`config.mk`:
```
export PLATFORM = asap7
export DESIGN_NAME = branch_predictor
export DESIGN_NICKNAME = d
export VERILOG_FILES = /design/src/rtl/branch_predictor_pkg.sv /design/src/rtl/branch_predictor_pht.sv /design/src/rtl/branch_predictor.sv
export SDC_FILE = /design/constraint.sdc
export NUM_CORES = 2
export LEC_CHECK = 0
export BUFFER_PORTS_ARGS = -buffer_cell BUFx2_ASAP7_75t_R
export CORE_UTILIZATION = 37
export CORNER = WC
export CTS_BUF_LIST = BUFx2_ASAP7_75t_R BUFx4_ASAP7_75t_R BUFx8_ASAP7_75t_R
export CTS_CLUSTER_DIAMETER = 8
export DETAILED_ROUTE_END_ITERATION = 6
export MAX_ROUTING_LAYER = M5
export PLACE_DENSITY = 0.63
export SLEW_MARGIN = 20
export SYNTH_ARGS = -nofsm -noshare
export SYNTH_HDL_FRONTEND = slang
export SYNTH_SLANG_ARGS = --single-unit
```
`constraint.sdc`:
```
# times in ps, capacitances in fF
create_clock -name clk -period 2500 [get_ports clk]
set_input_delay 500 -clock clk [delete_from_list [all_inputs] [get_ports clk]]
set_output_delay 500 -clock clk [all_outputs]
set_load 1 [all_outputs]
```
`src/rtl/branch_predictor_pkg.sv`:
```
// Shared types, widths and the 2-bit saturating counter helper for the
// GAg branch predictor (also usable by the branch unit).
package branch_predictor_pkg;

  localparam int unsigned PATTERN_WIDTH = 10;
  localparam int unsigned PHT_DEPTH     = 1 << PATTERN_WIDTH;
  localparam int unsigned CNT_WIDTH     = 2;
  localparam int unsigned PERF_WIDTH    = 32;

  localparam logic [CNT_WIDTH-1:0] CNT_WEAK_NT = 2'b01;

  typedef enum logic {BP_INIT, BP_RUN} bp_state_t;

  // Saturating 2-bit counter step: +1 if taken, -1 if not, clamped to 0..3.
  function automatic logic [CNT_WIDTH-1:0] sat2(input logic [CNT_WIDTH-1:0] c,
                                                input logic                 t);
    logic [CNT_WIDTH-1:0] r;
    r = c;
    if (t) begin
      if (c != 2'b11) r = c + 2'd1;
    end else begin
      if (c != 2'b00) r = c - 2'd1;
    end
    return r;
  endfunction

endpackage

```
`src/rtl/branch_predictor_pht.sv`:
```
// Pattern history table: PHT_DEPTH x 2-bit, one async read, one sync write.
// Ports: clk; we_i/waddr_i/wdata_i write port; raddr_i -> rdata_o read port.
// A same-cycle write and read at one index returns the old value.
module branch_predictor_pht
  import branch_predictor_pkg::*;
(
  input  logic                     clk,
  input  logic                     we_i,
  input  logic [PATTERN_WIDTH-1:0] waddr_i,
  input  logic [CNT_WIDTH-1:0]     wdata_i,
  input  logic [PATTERN_WIDTH-1:0] raddr_i,
  output logic [CNT_WIDTH-1:0]     rdata_o
);

  logic [CNT_WIDTH-1:0] mem_q [PHT_DEPTH];

  always_ff @(posedge clk) begin
    if (we_i) mem_q[waddr_i] <= wdata_i;
  end

  assign rdata_o = mem_q[raddr_i];

endmodule

```
`src/rtl/branch_predictor.sv`:
```
// GAg two-bit-counter branch predictor.
// Ports: clk, reset (sync, active-high); ready (PHT init done);
// issue side: b_issue in, prediction_begin/pattern_begin out (combinational);
// commit side: commit_b, failure, prediction_end, pattern_end, recover in;
// perf: n_commit, n_fail out.
module branch_predictor
  import branch_predictor_pkg::*;
(
  input  logic                     clk,
  input  logic                     reset,
  output logic                     ready,
  input  logic                     b_issue,
  output logic [CNT_WIDTH-1:0]     prediction_begin,
  output logic [PATTERN_WIDTH-1:0] pattern_begin,
  input  logic                     commit_b,
  input  logic                     failure,
  input  logic [CNT_WIDTH-1:0]     prediction_end,
  input  logic [PATTERN_WIDTH-1:0] pattern_end,
  input  logic                     recover,
  output logic [PERF_WIDTH-1:0]    n_commit,
  output logic [PERF_WIDTH-1:0]    n_fail
);

  bp_state_t                state_q, state_d;
  logic [PATTERN_WIDTH-1:0] init_idx_q, init_idx_d;
  logic [PATTERN_WIDTH-1:0] spec_hist_q, spec_hist_d;
  logic [PATTERN_WIDTH-1:0] commit_hist_q, commit_hist_d;
  logic [PERF_WIDTH-1:0]    n_commit_q, n_commit_d;
  logic [PERF_WIDTH-1:0]    n_fail_q, n_fail_d;

  logic                     pht_we;
  logic [PATTERN_WIDTH-1:0] pht_waddr;
  logic [CNT_WIDTH-1:0]     pht_wdata;
  logic [CNT_WIDTH-1:0]     pht_rdata;
  logic                     actual;

  branch_predictor_pht u_pht (
    .clk     (clk),
    .we_i    (pht_we),
    .waddr_i (pht_waddr),
    .wdata_i (pht_wdata),
    .raddr_i (spec_hist_q),
    .rdata_o (pht_rdata)
  );

  // Registered state.
  always_ff @(posedge clk) begin
    if (reset) begin
      state_q       <= BP_INIT;
      init_idx_q    <= '0;
      spec_hist_q   <= '0;
      commit_hist_q <= '0;
      n_commit_q    <= '0;
      n_fail_q      <= '0;
    end else begin
      state_q       <= state_d;
      init_idx_q    <= init_idx_d;
      spec_hist_q   <= spec_hist_d;
      commit_hist_q <= commit_hist_d;
      n_commit_q    <= n_commit_d;
      n_fail_q      <= n_fail_d;
    end
  end

  // Next state, PHT write port muxing (init sweep vs. commit training).
  always_comb begin
    state_d       = state_q;
    init_idx_d    = init_idx_q;
    spec_hist_d   = spec_hist_q;
    commit_hist_d = commit_hist_q;
    n_commit_d    = n_commit_q;
    n_fail_d      = n_fail_q;
    pht_we        = 1'b0;
    pht_waddr     = init_idx_q;
    pht_wdata     = CNT_WEAK_NT;
    actual        = prediction_end[1] ^ failure;

    unique case (state_q)
      BP_INIT: begin
        pht_we     = ~reset;
        init_idx_d = init_idx_q + PATTERN_WIDTH'(1);
        if (&init_idx_q) state_d = BP_RUN;
      end
      BP_RUN: begin
        if (commit_b) begin
          pht_we        = ~reset;
          pht_waddr     = pattern_end;
          pht_wdata     = sat2(prediction_end, actual);
          commit_hist_d = {commit_hist_q[PATTERN_WIDTH-2:0], actual};
          n_commit_d    = n_commit_q + PERF_WIDTH'(1);
          n_fail_d      = n_fail_q + PERF_WIDTH'(failure);
        end
        // Recover sees this cycle's commit shift and overrides any issue.
        if (recover) begin
          spec_hist_d = commit_hist_d;
        end else if (b_issue) begin
          spec_hist_d = {spec_hist_q[PATTERN_WIDTH-2:0], pht_rdata[1]};
        end
      end
      default: state_d = BP_INIT;
    endcase
  end

  assign ready            = (state_q == BP_RUN);
  assign prediction_begin = (state_q == BP_RUN) ? pht_rdata : CNT_WEAK_NT;
  assign pattern_begin    = (state_q == BP_RUN) ? spec_hist_q : '0;
  assign n_commit         = n_commit_q;
  assign n_fail           = n_fail_q;

endmodule
```
; ---- After elaboration in Yosys (flattened, before gate mapping)
; Memory sizes are Yosys's and may differ from the RTL's. A register that Yosys moved wholly into a read port is not among the register bits.
; Index checks and enable logic that the tools add are counted.
[totals]
regBits = 95
ram_bits = 2048
output_inout_bits = 77
wordCells = 41
memories = 1
[memory_table]
columns = name, depth, width, rd, rd_ports_with_merged_regs, write_ports, line_no
row1 = u_pht.mem_q, 1024, 2, 1, 1, 1, branch_predictor_pht.sv:15  ; logic [CNT_WIDTH-1:0] mem_q [PHT_DEPTH];
[op_classes]
addsub = 5
eq_ne = 1
n_mux = 20
bitwise = 3
reduce_logical = 5
[ops]
columns = op, count
row1 = 10-bit two-way mux, 8
row2 = 32-bit by 1-bit adder with 32-bit output, 1
row3 = "32-bit by 1-bit adder with 32-bit output, second input constant", 1
row4 = 2-bit two-way mux, 6
row5 = "10-bit by 1-bit adder with 10-bit output, second input constant", 1
row6 = 10-bit AND reduction, 1
row7 = 1-bit two-way mux, 5
row8 = 2-bit AND reduction, 2
row9 = 2-bit nonzero test, 2
row10 = "2-bit by 1-bit adder with 2-bit output, second input constant", 1
row11 = "2-bit inequality test, second input constant", 1
row12 = 1-bit NOT, 2
row13 = 1-bit case mux with 2 select lines, 1
row14 = "2-bit by 1-bit subtractor with 2-bit output, second input constant", 1
row15 = 1-bit bitwise XOR, 1

; ---- Logic depth before layout (Yosys ltp)
[logic_depth]
ltp_word = 5
depth_mapped = 15
mapped_depth_nobuf = 10

; ---- Cells and area by module
; From an unflattened synthesis, not the netlist that was laid out.
[hier_totals]
cells_unflattened = 12570
area_unflattened_um2 = 1554.563
[modules_own_cells]
columns = mod, n_inst, cells_per_inst, area_each_um2, seq_area_each_um2
row1 = branch_predictor_pht, 1, 11934, 1477.989, 597.197
row2 = branch_predictor, 1, 636, 76.574, 27.702

; ---- Worst setup path after synthesis
; No wires, ideal clock.
[synth_timing]
path_type = input -> register
from = input port commit_b
to = register n_fail_q[31], in the netlist n_fail[31]
setup_ps = 28.1
arrival_time_ps = 1204.7
t_required_ps = 2471.9
path_slack_ps = 1267.2
path_stages = 14
n_path_buf = 4
path_cell_list = BUFx6f > INVx4 > OR5x1 > OR4x1 > BUFx3 > OR3x1 > OR5x1 > BUFx3 > OR5x1 > BUFx3 > OR4x1 > OR3x1 > XNOR2x1 > AND2x2
[synth_via]
elab_chain_len = 1
[synth_rtl]
columns = element, line_no
row1 = start: declaration, branch_predictor.sv:15  ; input logic commit_b,
row2 = 2-bit AND reduction (no line), --
row3 = end signal: assignment, branch_predictor.sv:61  ; n_fail_q <= n_fail_d;
row4 = end: declaration, branch_predictor.sv:29  ; logic [PERF_WIDTH-1:0] n_fail_q, n_fail_d;
; Every way passes these cells.
; A chain may end at the register's enable or synchronous reset.

==> run_results.csv <==
group,metric,value,unit
run_status,status,"completed",
clock_network,cts_root_buf,"BUFx8",
timing,period_minus_slack,1900,ps
global_routing,grt_overflow_total,0,
worst_setup_path,ff2ff_setup_slack,1253,ps
layout,layout_common_cells,"2145 x DFFHQNx1, 1628 x AND3x1, 1598 x NAND2x1",
clock_network,clock_path_buffers,4,
yosys,synth.area.top_cells,"DFFHQNx1 38%, AND3x1 8.7%, NAND2x1 8.5%",
clock_network,clkSinkCount,2153,
clock_network,clkSlewWorstSetupHoldPaths,22,ps
die,die_h,68.7,um
yosys,yosys.cell_types.count,38,
worst_setup_path,cp_max_fo,81,
clock_network,numCtsBuffers,285,
routing,dr.pass1.iters,6,
layout,fin_nets,12500,
place,hpwl,26200,um
timing,setup_viol,0,
routing,vias,122000,
routing,vias_per_cell,9.06,
layout,syn2layout_area_growth,2.14,%
hold_path,min-delay-start,"u_pht.mem_q[1014][0]",
place,gp_congestion,0.627,
layout,fin_cells,13500,
flow_run,cap_violations,0,
yosys,synth-simple-area-share,28.6,%
global_routing,grt_pass1_wl,66600,um
yosys,netlist_area,1640,um2
layout,seqCellArea,628,um2
yosys,synth_area_leader_cell,"DFFHQNx1",
timing,fin_crit_sh,76.0,%
place,dp.cells,12900,
power_and_ir_drop,power-per-cell-area,927,nW/um2
yosys,synth-seq-area-share,38.2,%
die,io_pins,95,
layout,mostFrequentLayoutCell,"DFFHQNx1",
clock_network,hold_buffers,0,
worst_setup_path,path_class,"register to primary output",
yosys,syn_area_per_cell,0.124,um2
global_routing,grt_use_total,14.9,%
die,rows,246,
clock_network,post-cts-setup-buffer-count,0,
worst_setup_path,cp-end-kind,"primary output",
die,coreArea,4420,um2
routing,drtAntennaViolNets,0,
layout,diodes,0,
layout,n_fill_cell,20600,
power_and_ir_drop,p_leak,23200,nW
layout,multiInputGateArea,890,um2
yosys,synth_comb_area_leader,"simple AND/OR/NAND/NOR gates",
yosys,ys_ff_latch,2153,
routing,routedWlPerCell,3.50,um
worst_setup_path,r2r_cells,12,
yosys,syn_nets,13300,
die,start_util,37.2,%
yosys,synthArstFlopShare,0,%
timing,rsz0062_at_grt,"false",
timing,max_freq,0.526,GHz
global_routing,grt_max_degree,87,
clock_network,cts_resized,0,
yosys,yosys.area_share.adder,0,%
hold_path,hp-class,"register to register",
place,port_buffers,94,
global_routing,grt_pass1_vias,103000,
power_and_ir_drop,peakVddDrop,0.000394,V
clock_network,insertion_delay,192,ps
yosys,synth-warning-count,1,
routing,drt-total-wl,47100,um
hold_path,hold_end,"u_pht.mem_q[1014][0]",
die,die_area,4710,um2
clock_network,htreeDepth,5,
yosys,synth_xor_area_share,0.274,%
timing,hold_viol,0,
timing,worstMarginPinSlew,281,ps
hold_path,holdPathStages,1,
timing,final.setup_skew,16.3,ps
routing,drc,0,
worst_setup_path,r2r-end,"spec_hist_q[0]",
timing,finalMaxSlewViolations,0,
worst_setup_path,cp-start-kind,"register",
yosys,syn_inst,13200,
layout,drive_gt1_share,23.5,%
timing,slew_headroom,12.2,%
yosys,synth.top_cell.area_share,38.2,%
timing,tns,0,ps
worst_setup_path,required,2000,ps
worst_setup_path,worst_ep_arrival_time,1400,ps
clock_network,cts_tree,"built",
die,die_w,68.7,um
routing,dr.first_iter.drc_count,3043,
yosys,synthFlopType,"DFFHQNx1",
yosys,synth_compound_area_share,25.3,%
==> layer usage <==
| layer | wire, um | vias up | track usage, % | part of all wire, % |
|---|---|---|---|---|
| M1 | - | 43900 | - | - |
| M2 | 18000 | 69400 | 28.4 | 38 |
| M3 | 22800 | 8051 | 23.3 | 48 |
| M4 | 5630 | 598 | 2.52 | 12 |
| M5 | 694 | 0 | 1.19 | 1.5 |
| M6 | 0 | 0 | - | 0 |
| M7 | 0 | - | - | 0 |
==> worst max-delay path by stage <==
stage	start	endpoint	slack [ps]	cells past startpoint
after floorplan	commit_b	n_fail[31]	1267	14
after global placement	register	prediction_begin[0]	823	14
after detailed placement	register	prediction_begin[0]	825	14
after CTS	register	prediction_begin[0]	597	14
after global routing	register	prediction_begin[0]	565	14
final	register	prediction_begin[1]	600	12
==> cell usage after synthesis, types with 3 or more instances <==
cell type / number
AO221x1: 70
DFFHQNx1: 2153
NOR2x1: 579
XNOR2x2: 25
BUFx3: 3
AOI211x1: 119
AND2x2: 550
AO33x2: 27
OA33x2: 19
OAI22x1: 56
OA211x2: 593
NAND2x1: 1598
OR3x1: 644
AND4x1: 3
AO32x1: 8
OR2x2: 249
AO21x1: 1121
AND3x1: 1628
INVx1: 474
OA221x2: 11
OR4x1: 73
OR5x1: 17
NAND3x1: 3
AOI21x1: 1093
OAI21x1: 105
AO211x2: 7
OA21x2: 555
BUFx2: 1447
==> power by group <==
part	internal, mW	switching, mW
clock network	0.408	0.306
registers	0.804	0.000799
logic	0.00435	0.0101
total	1.22	0.317
==> state kept, by name, indices dropped and copies added, names as in the netlist, named ones only <==
signal / cells
n_fail: 32
ready: 1
u_pht.mem_q: 2048
commit_hist_q: 10
spec_hist_q: 10
init_idx_q: 10
n_commit: 32
==> logic make-up (layout without fill, tap and decap cells) <==
group | count (synthesis) | count (layout)
simple gates | 5346 | 5346
compound gates | 3789 | 3789
xor+xnor | 28 | 28
flops | 2153 | 2153
buf+inv | 1926 | 1407
==> through the flow <==
| stage | power (mW) | instance area (um2) | util [%] | worst slack, ps | hold slack (ps) |
|---|---|---|---|---|---|
| after floorplan | 0.864 | 1640 | - | 1267 | 74.4 |
| after global placement | 0.866 | 1600 | 36.1 | 823 | 76.0 |
| after detailed placement | 0.866 | 1600 | 36.1 | 825 | 77.1 |
| after CTS | 1.55 | 1670 | 37.8 | 597 | 77.4 |
| after global routing | 1.59 | 1680 | 38.0 | 565 | 78.2 |
| final | 1.56 | 1680 | 38.0 | 600 | 76.7 |
==> critical path: stages, from the launching register on <==
cell,delay [ps]
DFFHQNx3,191
INVx4,150
BUFx6f,123
BUFx2,154
OA211x2,78
AOI211x1,18
OR4x1,80
AND3x1,36
OR3x1,76
AOI21x1,27
OR4x1,56
AOI211x1,79
BUFx2,55
==> final cells by class <==
| cell class | count | share of cell area [%] |
|---|---|---|
| well taps | 740 | 1.28 |
| multi-input cells | 9163 | 53.0 |
| repair buffers | 442 | 2.78 |
| clock buffers | 457 | 4.13 |
| clock inverters | 33 | 0.175 |
| flip-flops and latches | 2153 | 37.4 |
| inverters | 475 | 1.26 |
(Power assumes the default switching activity.)
